$ cat src/rtl/fsm_sequence_gen.sv
// fsm_sequence_gen: serial pattern transmitter.
//   On an accepted start, shifts a PAT_W-bit pattern MSB first onto o_a and repeats
//   it max(reps,1) times. Consecutive copies are separated by 'gap' idle cycles.
//   All outputs are registered. Reset is synchronous and active-high.
// Ports:
//   i_clk, i_reset     clock, synchronous active-high reset
//   i_start            transmission request, sampled only in IDLE
//   i_pat_in           pattern, latched on accepted start
//   i_reps             copy count, latched on accepted start (0 behaves as 1)
//   i_gap              idle cycles between copies, latched on accepted start
//   i_abort            cancels an active transmission (SEND/GAP)
//   o_a                serial line, IDLE_BIT when no pattern bit is being sent
//   o_a_vld            o_a carries a pattern bit
//   o_busy             accepted start through the DONE cycle
//   o_done             one-cycle pulse after the last bit of the last copy
module fsm_sequence_gen #(
  parameter int unsigned PAT_W    = 4,
  parameter int unsigned REP_W    = 4,
  parameter int unsigned GAP_W    = 4,
  parameter logic        IDLE_BIT = 1'b1
) (
  input  logic             i_clk,
  input  logic             i_reset,
  input  logic             i_start,
  input  logic [PAT_W-1:0] i_pat_in,
  input  logic [REP_W-1:0] i_reps,
  input  logic [GAP_W-1:0] i_gap,
  input  logic             i_abort,
  output logic             o_a,
  output logic             o_a_vld,
  output logic             o_busy,
  output logic             o_done
);

  localparam int unsigned IDX_W = (PAT_W > 1) ? $clog2(PAT_W) : 1;
  localparam logic [IDX_W-1:0] LAST_IDX = IDX_W'(PAT_W - 1);

  typedef enum logic [1:0] {
    S_IDLE = 2'd0,
    S_SEND = 2'd1,
    S_GAP  = 2'd2,
    S_DONE = 2'd3
  } state_t;

  state_t           r_state;
  logic [PAT_W-1:0] r_pat;
  logic [REP_W-1:0] r_copies_left;  // copies still to start after the current one
  logic [GAP_W-1:0] r_gap;
  logic [GAP_W-1:0] r_gap_cnt;      // gap cycles still to go after the current one
  logic [IDX_W-1:0] r_bits_left;    // bits of this copy still to send after o_a
  logic             r_a;
  logic             r_a_vld;
  logic             r_busy;
  logic             r_done;

  state_t           w_state;
  logic [PAT_W-1:0] w_pat;
  logic [REP_W-1:0] w_copies_left;
  logic [GAP_W-1:0] w_gap;
  logic [GAP_W-1:0] w_gap_cnt;
  logic [IDX_W-1:0] w_bits_left;
  logic             w_a;
  logic             w_a_vld;
  logic             w_busy;
  logic             w_done;

  // State and registered outputs
  always_ff @(posedge i_clk) begin
    if (i_reset) begin
      r_state       <= S_IDLE;
      r_pat         <= '0;
      r_copies_left <= '0;
      r_gap         <= '0;
      r_gap_cnt     <= '0;
      r_bits_left   <= '0;
      r_a           <= IDLE_BIT;
      r_a_vld       <= 1'b0;
      r_busy        <= 1'b0;
      r_done        <= 1'b0;
    end else begin
      r_state       <= w_state;
      r_pat         <= w_pat;
      r_copies_left <= w_copies_left;
      r_gap         <= w_gap;
      r_gap_cnt     <= w_gap_cnt;
      r_bits_left   <= w_bits_left;
      r_a           <= w_a;
      r_a_vld       <= w_a_vld;
      r_busy        <= w_busy;
      r_done        <= w_done;
    end
  end

  // Next state and next registered outputs; idle line levels are the default
  always_comb begin
    w_state       = r_state;
    w_pat         = r_pat;
    w_copies_left = r_copies_left;
    w_gap         = r_gap;
    w_gap_cnt     = r_gap_cnt;
    w_bits_left   = r_bits_left;
    w_a           = IDLE_BIT;
    w_a_vld       = 1'b0;
    w_busy        = 1'b0;
    w_done        = 1'b0;

    case (r_state)
      S_IDLE: begin
        // abort wins over a simultaneous start
        if (i_start && !i_abort) begin
          w_state       = S_SEND;
          w_pat         = i_pat_in;
          w_copies_left = (i_reps == '0) ? '0 : i_reps - REP_W'(1);
          w_gap         = i_gap;
          w_bits_left   = LAST_IDX;
          w_a           = i_pat_in[PAT_W-1];
          w_a_vld       = 1'b1;
          w_busy        = 1'b1;
        end
      end

      S_SEND: begin
        if (i_abort) begin
          w_state = S_IDLE;
        end else if (r_bits_left != '0) begin
          w_bits_left = r_bits_left - IDX_W'(1);
          w_a         = r_pat[r_bits_left - IDX_W'(1)];
          w_a_vld     = 1'b1;
          w_busy      = 1'b1;
        end else if (r_copies_left != '0) begin
          w_busy = 1'b1;
          if (r_gap != '0) begin
            w_state   = S_GAP;
            w_gap_cnt = r_gap - GAP_W'(1);
          end else begin
            // back-to-back copy: next MSB with no bubble
            w_copies_left = r_copies_left - REP_W'(1);
            w_bits_left   = LAST_IDX;
            w_a           = r_pat[PAT_W-1];
            w_a_vld       = 1'b1;
          end
        end else begin
          w_state = S_DONE;
          w_busy  = 1'b1;
          w_done  = 1'b1;
        end
      end

      S_GAP: begin
        if (i_abort) begin
          w_state = S_IDLE;
        end else if (r_gap_cnt != '0) begin
          w_gap_cnt = r_gap_cnt - GAP_W'(1);
          w_busy    = 1'b1;
        end else begin
          w_state       = S_SEND;
          w_copies_left = r_copies_left - REP_W'(1);
          w_bits_left   = LAST_IDX;
          w_a           = r_pat[PAT_W-1];
          w_a_vld       = 1'b1;
          w_busy        = 1'b1;
        end
      end

      S_DONE: begin
        w_state = S_IDLE;
      end

      default: begin
        w_state = S_IDLE;
      end
    endcase
  end

  assign o_a     = r_a;
  assign o_a_vld = r_a_vld;
  assign o_busy  = r_busy;
  assign o_done  = r_done;

endmodule

$ cat config.mk
export PLATFORM = asap7
export DESIGN_NAME = fsm_sequence_gen
export DESIGN_NICKNAME = d
export VERILOG_FILES = /design/src/rtl/fsm_sequence_gen.sv
export SDC_FILE = /design/constraint.sdc
export NUM_CORES = 1
export LEC_CHECK = 0
export BUFFER_PORTS_ARGS = -buffer_cell BUFx2_ASAP7_75t_R
export CAP_MARGIN = 20
export CELL_PAD_IN_SITES_DETAIL_PLACEMENT = 0
export CELL_PAD_IN_SITES_GLOBAL_PLACEMENT = 2
export CORE_ASPECT_RATIO = 0.7
export CORE_MARGIN = 1.2
export CORE_UTILIZATION = 40
export CORNER = WC
export CTS_CLUSTER_SIZE = 28
export DETAILED_ROUTE_END_ITERATION = 8
export PLACE_DENSITY = 0.91
export SLEW_MARGIN = 10
export SYNTH_ARGS = -nofsm -noshare
export SYNTH_HDL_FRONTEND = slang
export SYNTH_SLANG_ARGS = --single-unit
$ cat constraint.sdc
# times in ps, capacitances in fF
create_clock -name i_clk -period 600 [get_ports i_clk]
set_input_delay 150 -clock i_clk [delete_from_list [all_inputs] [get_ports i_clk]]
set_output_delay 150 -clock i_clk [all_outputs]
set_load 0.5 [all_outputs]
Word-level counts from Yosys, hierarchy flattened
Cells that the tools add are included.
Widths: inputs -> output; s select.

word-level totals
  logic and storage cells = 104
  output and inout port bits = 4
  input port bits = 16
  flip-flop bits (word level) = 24

operators by class
  order comparisons = 1
  bitwise logic cells = 1
  muxes and demuxes = 53
  reduce and logical (&&, ||, !) cells = 17
  add/subtract/negate cells = 5
  equal/unequal tests = 17

operators by type and width
  operator             count
  $mux 4               14
  $mux 2               14
  $ne 2x2->1 const B   9
  $mux 1               17
  $sub 4x1->4 const B  4
  $reduce_and 7->1     2
  $ne 3x3->1 const B   4
  $pmux 4 s3           1
  $reduce_bool 4->1    3
  $pmux 2 s4           1
  $pmux 4 s2           1
  $reduce_and 8->1     1
  $pmux 1 s3           2
  $pmux 2 s3           1
  $eq 2x2->1 const B   2
  $logic_not 4->1      1
  $ne 4x4->1 const B   1
  $reduce_and 4->1     1
  $reduce_bool 2->1    2
  $reduce_or 4->1      1
  $lt 2x3->1 const B   1
  $reduce_bool 3->1    1
  $bmux 1 s2           1
  $eq 2x1->1 const B   1
  8 further kinds      8

Longest topological paths before layout
Gate-level depths: netlist of the first run.

  depth in word-level cells = 6
  mapped depth = 8
  mapped depth without buffers = 5

Worst setup path after synthesis of the first run
OpenSTA, ideal clock, no wires.

  path kind = input -> register
  start = in i_abort
  end = reg r_bits_left[0]
  buffers on the path = 2
  library setup time = 27.6 ps
  path slack = 160.5 ps
  stages = 6
  required time = 572.4 ps
  data arrival time = 412.0 ps
  path through = BUFx2 -> OR5x1 -> OA211x2 -> NAND2x1 -> OA211x2 -> BUFx2

on the way
  cells in the longest elaborated chain, start to end = 4
  elaborated cells on any way between the ends = 6
  those cells by class = eq/ne: 3; reduce/logical: 3

ends and longest elaborated chain
  what                                 RTL line  source
  from (decl)                          28        input logic i_abort,
  $logic_not 1->1                      110       if (i_start && !i_abort) begin
  $logic_and 1x1->1                    110
  $ne 2x2->1 (no source line)          -
  $reduce_and 7->1 (no source line) *  -
  to (signal assigned)                 86        r_bits_left <= w_bits_left;
  to (decl)                            50        logic [IDX_W-1:0] r_bits_left;

Mark *: on every way between the ends. The rest lies on a longest branch, timed or not.
A chain may end at the register's enable or synchronous reset.

Worst setup path after layout of the first run
  start = reg r_state[0]
  end = reg r_copies_left[2]

on the way
  cells in the longest elaborated chain, start to end = 3
  elaborated cells on any way between the ends = 13
  those cells by class = eq/ne: 9; mux: 1; reduce/logical: 3

ends and longest elaborated chain
  what                                                              RTL line  source
  from (decl)                                                       45        state_t r_state;
  from (signal assigned)                                            81        r_state <= w_state;
  $eq 2x2->1, or another cell as far along                          107       case (r_state)
  $ne 2x2->1 (no source line) or $reduce_bool 3->1 (tied branches)  -
  $reduce_and 8->1 (no source line)                                 -
  to (signal assigned)                                              83        r_copies_left <= w_copies_left;
  to (decl)                                                         47        logic [REP_W-1:0] r_copies_left;

Several ways; a longest one is shown, not always the timed one.

==> results of run 1 <==
## how the worst min path moves through the flow
stage,startpoint,end,slack [ps]
5_1_grt,i_reset,r_state[0],107
6_report,i_reset,r_state[0],109
2_1_floorplan,r_bits_left[1],r_bits_left[1],116
3_5_place_dp,r_copies_left[2],r_copies_left[2],118
4_1_cts,i_abort,r_state[1],108
3_3_place_gp,r_copies_left[2],r_copies_left[2],118
## synthesized netlist by cell type (3+ instances only)
master / n / share of area [%]
NAND2x1: 25 / 9.1
DFFHQNx1: 24 / 29
INVx1: 21 / 3.8
OA211x2: 19 / 9.2
BUFx2: 17 / 5.2
AO21x1: 12 / 4.4
OR3x1: 11 / 4.0
AND3x1: 10 / 3.6
OA21x2: 9 / 3.8
NOR2x1: 7 / 2.6
OAI21x1: 6 / 2.9
AND2x2: 4 / 1.5
BUFx6f: 4 / 2.4
AND4x1: 3 / 1.3
AO32x1: 3 / 1.5
AOI211x1: 3 / 2.2
OR2x2: 3 / 1.1
## cells in the final DEF (no fill, tap or decap)
| master | n |
|---|---|
| NAND2x1 | 25 |
| BUFx2 | 24 |
| DFFHQNx1 | 24 |
| INVx1 | 21 |
| OA211x2 | 19 |
| AO21x1 | 12 |
| OR3x1 | 11 |
| AND3x1 | 10 |
| OA21x2 | 9 |
| NOR2x1 | 7 |
| OAI21x1 | 6 |
| AND2x2 | 4 |
| AND4x1 | 3 |
| AO32x1 | 3 |
| OR2x2 | 3 |
| AOI211x1 | 3 |
| XOR2x2 | 2 |
| XNOR2x2 | 2 |
| OR4x1 | 2 |
| OR5x1 | 2 |
| INVx3 | 1 |
| OA31x2 | 1 |
| AO221x1 | 1 |
| OR4x2 | 1 |
| AND5x1 | 1 |
| AO31x2 | 1 |
| AO22x1 | 1 |
| AOI21x1 | 1 |
| NAND3x1 | 1 |
## stage by stage
stage	setup slack (ps)	std cells	utilization (%)
2_1_floorplan	160	202	-
3_3_place_gp	152	244	43.0
3_5_place_dp	148	244	43.0
4_1_cts	146	247	43.4
5_1_grt	126	247	43.4
6_report	139	247	43.4
## area by class of cell
cell class	instances	area, um^2
Multi-Input combinational cell	131	13.6
Timing Repair Buffer	21	1.53
Fill cell	292	32.3
Sequential cell	24	7.00
Inverter	22	0.991
Clock buffer	3	0.219
Tap cell	46	1.34
## cell families after synthesis
kind of cell / Yosys count / share of synthesized area (%)
and+or+nand+nor: 70 / 26.6
buffers and inverters: 47 / 13.9
DFF: 24 / 29.2
xor gates and xnor gates: 4 / 2.68
AOI/OAI and AO/OA: 57 / 27.6
## metal layers
layer	share of wire (%)	wire [um]
M7	0	0
M6	0	0
M5	2.3	10
M4	12	52
M3	36	153
M2	49	211
## power groups by stage
stage               registers [W]  clock network, W  logic [W]
global placement        0.0000475                 0  0.0000301
floorplan               0.0000460                 0  0.0000303
finish                  0.0000459         0.0000149  0.0000299
global route            0.0000463         0.0000162  0.0000316
CTS                     0.0000459         0.0000150  0.0000299
detailed placement      0.0000475                 0  0.0000298
## sequential cells by signal (all words and copies together), names as in the netlist
signal,cells
r_state,2
o_done,1
r_bits_left,2
o_a,1
r_gap_cnt,4
o_a_vld,1
r_copies_left,4
r_gap,4
r_pat,4
o_busy,1
## worst reg2reg max path: stages (launching register included)
cell	delay (ps)
DFFHQNx1	169
INVx3	52
OR3x1	63
OA211x2	86
NAND2x1	32
AO32x1	38
==> impl_metrics.toml, run 1 <==
[status]
outcome = "finished, final reports clean"

[global_route]
grt_pass1_vias = 1421
grt_overflow = 0
gr-usage-m4_pct = 1.93
grt_use_total_pct = 5.19
grt_pass1_wl_um = 691
gr-usage-m2_pct = 14.5
use_m3_pct = 7.58
grt_max_degree = 21
busiest_layer = "M2"

[critical_path]
endpoint = "r_copies_left[2]"
endpoint_kind = "register"
cp.depth = 5
required_ps = 653
ff2ff_path_depth = 5
crit_start = "r_state[0]"
reg2reg_slack_ps = 139
max_stage_delay_ps = 169
rr_startpoint = "r_state[0]"
cp_max_fo = 15
path_class = "reg -> reg"
critPathSlowestCell = "DFFHQNx1"
crit_family = "flip-flops"
worstPathArrival_ps = 514
startpoint_type = "register"
r2r_end = "r_copies_left[2]"
crit_path_cell_trace = "INVx3 -> OR3x1 -> OA211x2 -> NAND2x1 -> AO32x1"
critPathBufInv = 1

[synth]
ys_async_sr_fraction_pct = 0
synthesis.instances = 202
synth_seq_cells = 24
ys.flop_type = "DFFHQNx1"
syn_area_um2 = 24.0
syn_nets = 218
avgSynthCellArea_um2 = 0.119
ys_seq_area_share_pct = 29.2
synth_warnings = 1
synth_cell_types = 32

[timing]
tightest_slew_ps = 192
fin_crit_ps = 461
slew_headroom_pct = 40.0
hold_slack_ps = 109
setup_viol = 0
max_freq_ghz = 2.17
finalCritPeriodShare_pct = 76.8
fin_skew_ps = 7.70
rsz0062_at_grt = "no"
fin_tns_setup_ps = 0
drv_slew = 0
finalHoldViolations = 0

[placement]
dpl.hpwl_um = 328
place.gp.congestion = 0.550
post_dp_cell_area_um2 = 24.5
portBuffers = 19

[clock_network]
hold_buffers = 0
cts_buffers = 3
cts_setup_buffers = 0
clkTransAtPathRegs_ps = 62
cts_sinks = 24
clk_latency_ps = 74
root_buffer = "BUFx2"
cts_max_path_buffers = 2
h-tree-depth = 1
cts_tree = "done"
cts.repair.resized = 0

[flow_run]
maxCapViolCount = 0

[power]
max-vdd-ir-drop_uv = 1290
power_frac_clock_pct = 16.4
p_int_w = 0.0000611
power_w = 0.0000907
p_per_area_mw_per_mm2 = 3670
power_switching_w = 0.0000293
p_leak_nw = 281
comb_power_share_pct = 33.0
seqPwrFrac_pct = 50.6
switching_share_pct = 32.3

[detailed_routing]
vias = 1667
first_pass_iters = 3
totalWireLength_um = 427
drt_iter0_markers = 26
ant_nets = 0
drc = 0
routedWlPerCell_um = 1.73
via_per_inst = 6.75

[layout]
drive_gt1_share_pct = 33.3
fin_area_um2 = 24.7
area_growth_syn_to_layout_pct = 3.10
nets = 219
num_antenna_cells = 0

[floorplan]
fp.dieH_um = 8.88
io_pins = 20
dieWidth_um = 11.7
die_area_um2 = 103
rows = 23
initial_core_util_pct = 42.0
core_area_um2 = 57.0

[worst_hold_path]
hold_depth = 2
hold_class = "in -> reg"
(Power assumes the default switching activity.)
==> run 2, diff against run 1 <==
- ABC_AREA: not set -> 1
- CORE_UTILIZATION: 40 -> 34
- PLACE_DENSITY: 0.91 -> 0.83
- clock period: 600 -> 380 ps (I/O delays scaled with it)
==> run 2 against run 1 <==
Compared with the run above:
- clock power is 96% higher
- first-iteration DRC count is 85% lower
- synthesized cell count is 6.4% higher
- utilization is 0.72 points lower
- combinational power grew to 12 times the previous value
- power grew to 5.4 times the previous value
- non-clock buffer count is 29 higher
- routed wire length is 11% higher
- sequential power is 140% higher
- critical path depth is 3 higher
- clock skew is 1.4 ps higher
- sequential share of layout area is 5.7 points lower
- highest routed layer unchanged
==> impl_metrics.toml, run 2 <==
[timing]
tightest_slew_ps = 84.8
timing.final.ws_setup_ps = 10.5
fin_skew_ps = 9.13
rsz0062_at_grt = "yes"
fin_crit_ps = 370
hold_slack_ps = 41.6
fin_tns_setup_ps = 0
finalHoldViolations = 0
finalCritPeriodShare_pct = 97.2
drv_slew = 0
max_freq_ghz = 2.71
setup_viol = 0
slew_headroom_pct = 73.5

[layout]
nets = 279
final_common_cell = "BUFx2"
drive_gt1_share_pct = 40.8
fin_area_um2 = 31.0
num_antenna_cells = 0
layout_common_cells = "BUFx2 (49), NAND2x1 (33), INVx1 (31), OAI21x1 (24), DFFHQNx1 (23)"
area_growth_syn_to_layout_pct = 19.3
stdcell_count = 314

[detailed_routing]
first_pass_iters = 2
ant_nets = 0
drt_iter0_markers = 4
via_per_inst = 5.74
drc = 0
vias = 1801
totalWireLength_um = 476
routedWlPerCell_um = 1.52

[critical_path]
endpoint_kind = "register"
rr_startpoint = "r_state[0]"
cp_max_fo = 7
required_ps = 456
path_class = "reg -> reg"
crit_start = "r_state[0]"
startpoint_type = "register"
worstPathArrival_ps = 445

[floorplan]
fp.dieH_um = 9.72
die_area_um2 = 125
io_pins = 20
core_area_um2 = 72.8
rows = 26
initial_core_util_pct = 35.7
dieWidth_um = 12.9

[clock_network]
cts_buffers = 3
hold_buffers = 0
cts_sinks = 24
clk_latency_ps = 77
clkTransAtPathRegs_ps = 71
root_buffer = "BUFx2"
h-tree-depth = 1
cts_tree = "done"
cts_max_path_buffers = 2

[synth]
yosysTopAreaCell = "DFFHQNx1"
synth_warnings = 1
syn_nets = 231
ys_seq_area_share_pct = 26.9
synth_xor_area_share_pct = 3.76
synth_fa_ha_area_share_pct = 0
ys_top_cells_by_area = "DFFHQNx1 (27%), NAND2x1 (11%), OAI21x1 (11%)"
synthesis.instances = 215
synth-compound-area-share_pct = 28.7
synthTopCellsByCount = "NAND2x1 (34), INVx1 (31), DFFHQNx1 (24), OAI21x1 (24), AOI21x1 (17)"
syn_area_um2 = 26.0
ys_async_sr_fraction_pct = 0
ys.flop_type = "DFFHQNx1"
yosys.area_share.simple_pct = 30.6
synth_seq_cells = 24
synth_cell_types = 31
avgSynthCellArea_um2 = 0.121
synth_comb_area_leader = "simple AND/OR/NAND/NOR gates"
synth_top_area_share_pct = 26.9
synth_most_common_cell = "NAND2x1"

[placement]
dpl.hpwl_um = 401
post_dp_cell_area_um2 = 29.9
dp_cells = 301
portBuffers = 19
place.gp.congestion = 0.550
pre_cts_slack_ps = 12.7

[global_route]
grt_overflow = 0
grt_pass1_wl_um = 792
grt_use_total_pct = 4.88
grt_max_degree = 14
grt_pass1_vias = 1691

[status]
outcome = "finished, final reports clean"

[power]
p_per_area_mw_per_mm2 = 15700
max-vdd-ir-drop_uv = 5020
p_leak_nw = 354

[worst_hold_path]
hold_class = "in -> reg"
min_from = "i_pat_in[1]"

[flow_run]
maxCapViolCount = 0
[run 2: cell types whose count changed after synthesis, moves of 4 or more]
cell,before,now
OAI21x1,6,24
AOI21x1,1,17
OA211x2,19,4
BUFx2,17,3
INVx1,21,31
NOR2x2,0,10
OR3x1,11,1
NAND2x1,25,34
AND3x1,10,3
AO21x1,12,5
AND2x2,4,8
OA21x2,9,13
[run 2: critical path, stage by stage (launching register included)]
cell	delay [ps]
DFFHQNx1	95
BUFx6f	41
BUFx2	34
AOI21x1	31
NOR2x1	40
NAND3x2	45
NOR2x2	39
NAND2x1	26
AOI21x1	16
[run 2: cell families after synthesis]
kind of cell              after synthesis
DFF                                    24
xor gates and xnor gates                6
buffers and inverters                  44
and+or+nand+nor                        75
AOI/OAI and AO/OA                      66
[run 2: path summary, 6_finish.rpt]
path	cells after the start	to	slack [ps]
setup / recovery	8	r_copies_left[3]	10
hold / removal	2	r_pat[1]	42
setup reg to reg	8	r_copies_left[3]	10
hold reg to reg	2	o_a	100
[run 2: per-layer routing]
metal	vias up	track usage, %	routed length (um)
M5	0	1.01	9
M2	949	13.5	239
M3	70	7.94	190
M7	-	0	0
M4	8	1.40	37
M1	774	-	-
M6	0	0	0
[run 2: layout make-up]
cell class | count | area [um^2]
repair buffers | 50 | 3.88
inverters | 37 | 1.82
flip-flops and latches | 24 | 7.01
fillers | 395 | 41.8
clock buffers | 4 | 0.335
well taps | 52 | 1.52
multi-input cells | 147 | 16.5
[run 2: what timing repair did]
item	in CTS	in global routing
endpoints found under the setup margin	0	7
setup buffers	0	9
gates resized for setup	0	3
[run 2: stage by stage]
| step | power, W | utilization (%) |
|---|---|---|
| 3_3_place_gp | 0.000449 | 41.1 |
| 5_1_grt | 0.000511 | 42.6 |
| 4_1_cts | 0.000476 | 41.6 |
| 2_1_floorplan | 0.000398 | - |
| 3_5_place_dp | 0.000448 | 41.1 |
| 6_report | 0.000487 | 42.6 |
[run 2: power breakdown]
part | switching, W | total [W] | internal, W
registers | 0.0000145 | 0.000109 | 0.0000943
clock network | 0.0000191 | 0.0000292 | 0.0000101
logic | 0.000204 | 0.000349 | 0.000145
total | 0.000237 | 0.000487 | 0.000250
==> run 3, diff against run 2 <==
- ABC_AREA: 1 -> not set
==> run 3 against run 2 <==
Compared with the run above:
- sequential power decreased by 36%
- first-iteration DRC count increased to 13 times the previous value
- power decreased by 69%
- sequential share of layout area increased by 2.6 points
- fmax decreased by 1.9%
- largest power group is now sequential cells
==> impl_metrics.toml, run 3 (same netlist as run 1, synthesis figures left out) <==
[layout]
fill_cells = 345
drive_gt1_share_pct = 43.2
num_antenna_cells = 0
nets = 254
area_growth_syn_to_layout_pct = 15.8
stdcell_count = 286
final_common_cell = "BUFx2"
fin_util_pct = 41.1
layout_common_cells = "BUFx2 (50), NAND2x1 (25), DFFHQNx1 (24), INVx1 (21), OA211x2 (19)"

[critical_path]
required_ps = 436
crit_family = "compound AO/OA/AOI/OAI gates"
reg2reg_slack_ps = 3
crit_top_cell = "OA211x2"
r2r_end = "r_copies_left[0]"
startpoint_type = "register"
worstPathArrival_ps = 433
cp_max_fo = 8
max_stage_delay_ps = 104
critPathBufInv = 1
rr_startpoint = "r_state[1]"
crit_path_cell_trace = "BUFx3 -> OR3x1 -> OA211x2 -> NAND3x1 -> OA211x2"
ff2ff_path_depth = 5
endpoint_kind = "register"
path_class = "reg -> reg"
critPathSlowestCell = "DFFHQNx1"

[floorplan]
dieWidth_um = 12.4
initial_core_util_pct = 35.5
fp.dieH_um = 9.43
core_area_um2 = 67.4
rows = 25
die_area_um2 = 117
io_pins = 20

[placement]
dp_cells = 276
place.gp.congestion = 0.570
dpl.hpwl_um = 375
portBuffers = 19

[global_route]
grt_pass1_vias = 1618
grt_overflow = 0
grt_pass1_wl_um = 767
grt_use_total_pct = 5.06
grt_max_degree = 17

[worst_hold_path]
hold_class = "in -> reg"
hold_depth = 2
hold_end = "r_pat[0]"
min_from = "i_pat_in[0]"

[clock_network]
cts_tree = "done"
cts_sinks = 24
h-tree-depth = 1
clk_latency_ps = 75
cts_buffers = 3
clkTransAtPathRegs_ps = 64
root_buffer = "BUFx2"
cts_max_path_buffers = 2

[detailed_routing]
drc = 0
via_per_inst = 6.39
totalWireLength_um = 481
vias = 1827
drt_iter0_markers = 52
ant_nets = 0
first_pass_iters = 4
routedWlPerCell_um = 1.68

[timing]
tightest_slew_ps = 88.7
drv_slew = 0
finalHoldViolations = 0
max_freq_ghz = 2.65
fin_skew_ps = 7.61
finalCritPeriodShare_pct = 99.2
fin_crit_ps = 377
setup_viol = 0
rsz0062_at_grt = "yes"
slew_headroom_pct = 72.3
hold_slack_ps = 57.8

[power]
comb_power_share_pct = 38.5
p_per_area_mw_per_mm2 = 5480
switching_share_pct = 32.3
p_int_w = 0.000103
max-vdd-ir-drop_uv = 1350
seqPwrFrac_pct = 45.6
p_leak_nw = 340
power_frac_clock_pct = 15.8
power_switching_w = 0.0000492

[status]
outcome = "finished, final reports clean"

[flow_run]
maxCapViolCount = 0
run 3: how the worst max path moves through the flow:
stage	startpoint	cells past startpoint	end
after CTS	r_state[1]	6	r_copies_left[0]
after global routing	r_state[1]	6	r_copies_left[0]
after floorplan	r_state[0]	7	r_copies_left[0]
final	r_state[1]	5	r_copies_left[0]
after detailed placement	r_state[0]	5	r_copies_left[2]
after global placement	r_state[0]	5	r_gap_cnt[1]
run 3: cell type report:
class                           count  area, um^2  area share (%)
Multi-Input combinational cell    131        13.6            49.1
Sequential cell                    24        7.00            25.2
Timing Repair Buffer               56        4.45            16.0
Tap cell                           50        1.46            5.25
Inverter                           22       0.991            3.57
Clock buffer                        3       0.219           0.788
run 3: metal layers:
metal  wire length (um)  GRT usage, %  vias to the layer above
M2                  237          14.2                      951
M4                   50          1.63                       12
M5                   11          1.33                        2
M6                    1             0                        0
M7                    0             0                        -
M3                  180          7.67                      102
M1                    -             -                      760
run 3: timing repair:
action                                  CTS  global route
endpoints found under the setup margin    3            14
setup buffers                             4             3
pin swaps                                 1             4
hold buffers                              0             0
cloned                                    0             0
gates resized for setup                   0             2
endpoints found under the hold margin     0             0
run 3: through the flow:
step           worst slack [ps]  setup TNS, ps  total power [W]  cell area [um^2]
2_1_floorplan             -17.1          -57.7         0.000121              24.1
5_1_grt                   -6.48          -12.2         0.000157              27.7
6_report                   3.22              0         0.000152              27.7
3_3_place_gp               3.43              0         0.000130              26.9
3_5_place_dp               6.71              0         0.000129              26.9
4_1_cts                    2.68              0         0.000152              27.5
run 3: power groups by stage:
stage | Sequential [W] | Clock, W | Combinational [W]
detailed placement | 0.0000724 | 0 | 0.0000565
CTS | 0.0000694 | 0.0000243 | 0.0000581
floorplan | 0.0000725 | 0 | 0.0000480
finish | 0.0000694 | 0.0000241 | 0.0000586
global placement | 0.0000723 | 0 | 0.0000572
global route | 0.0000699 | 0.0000261 | 0.0000616
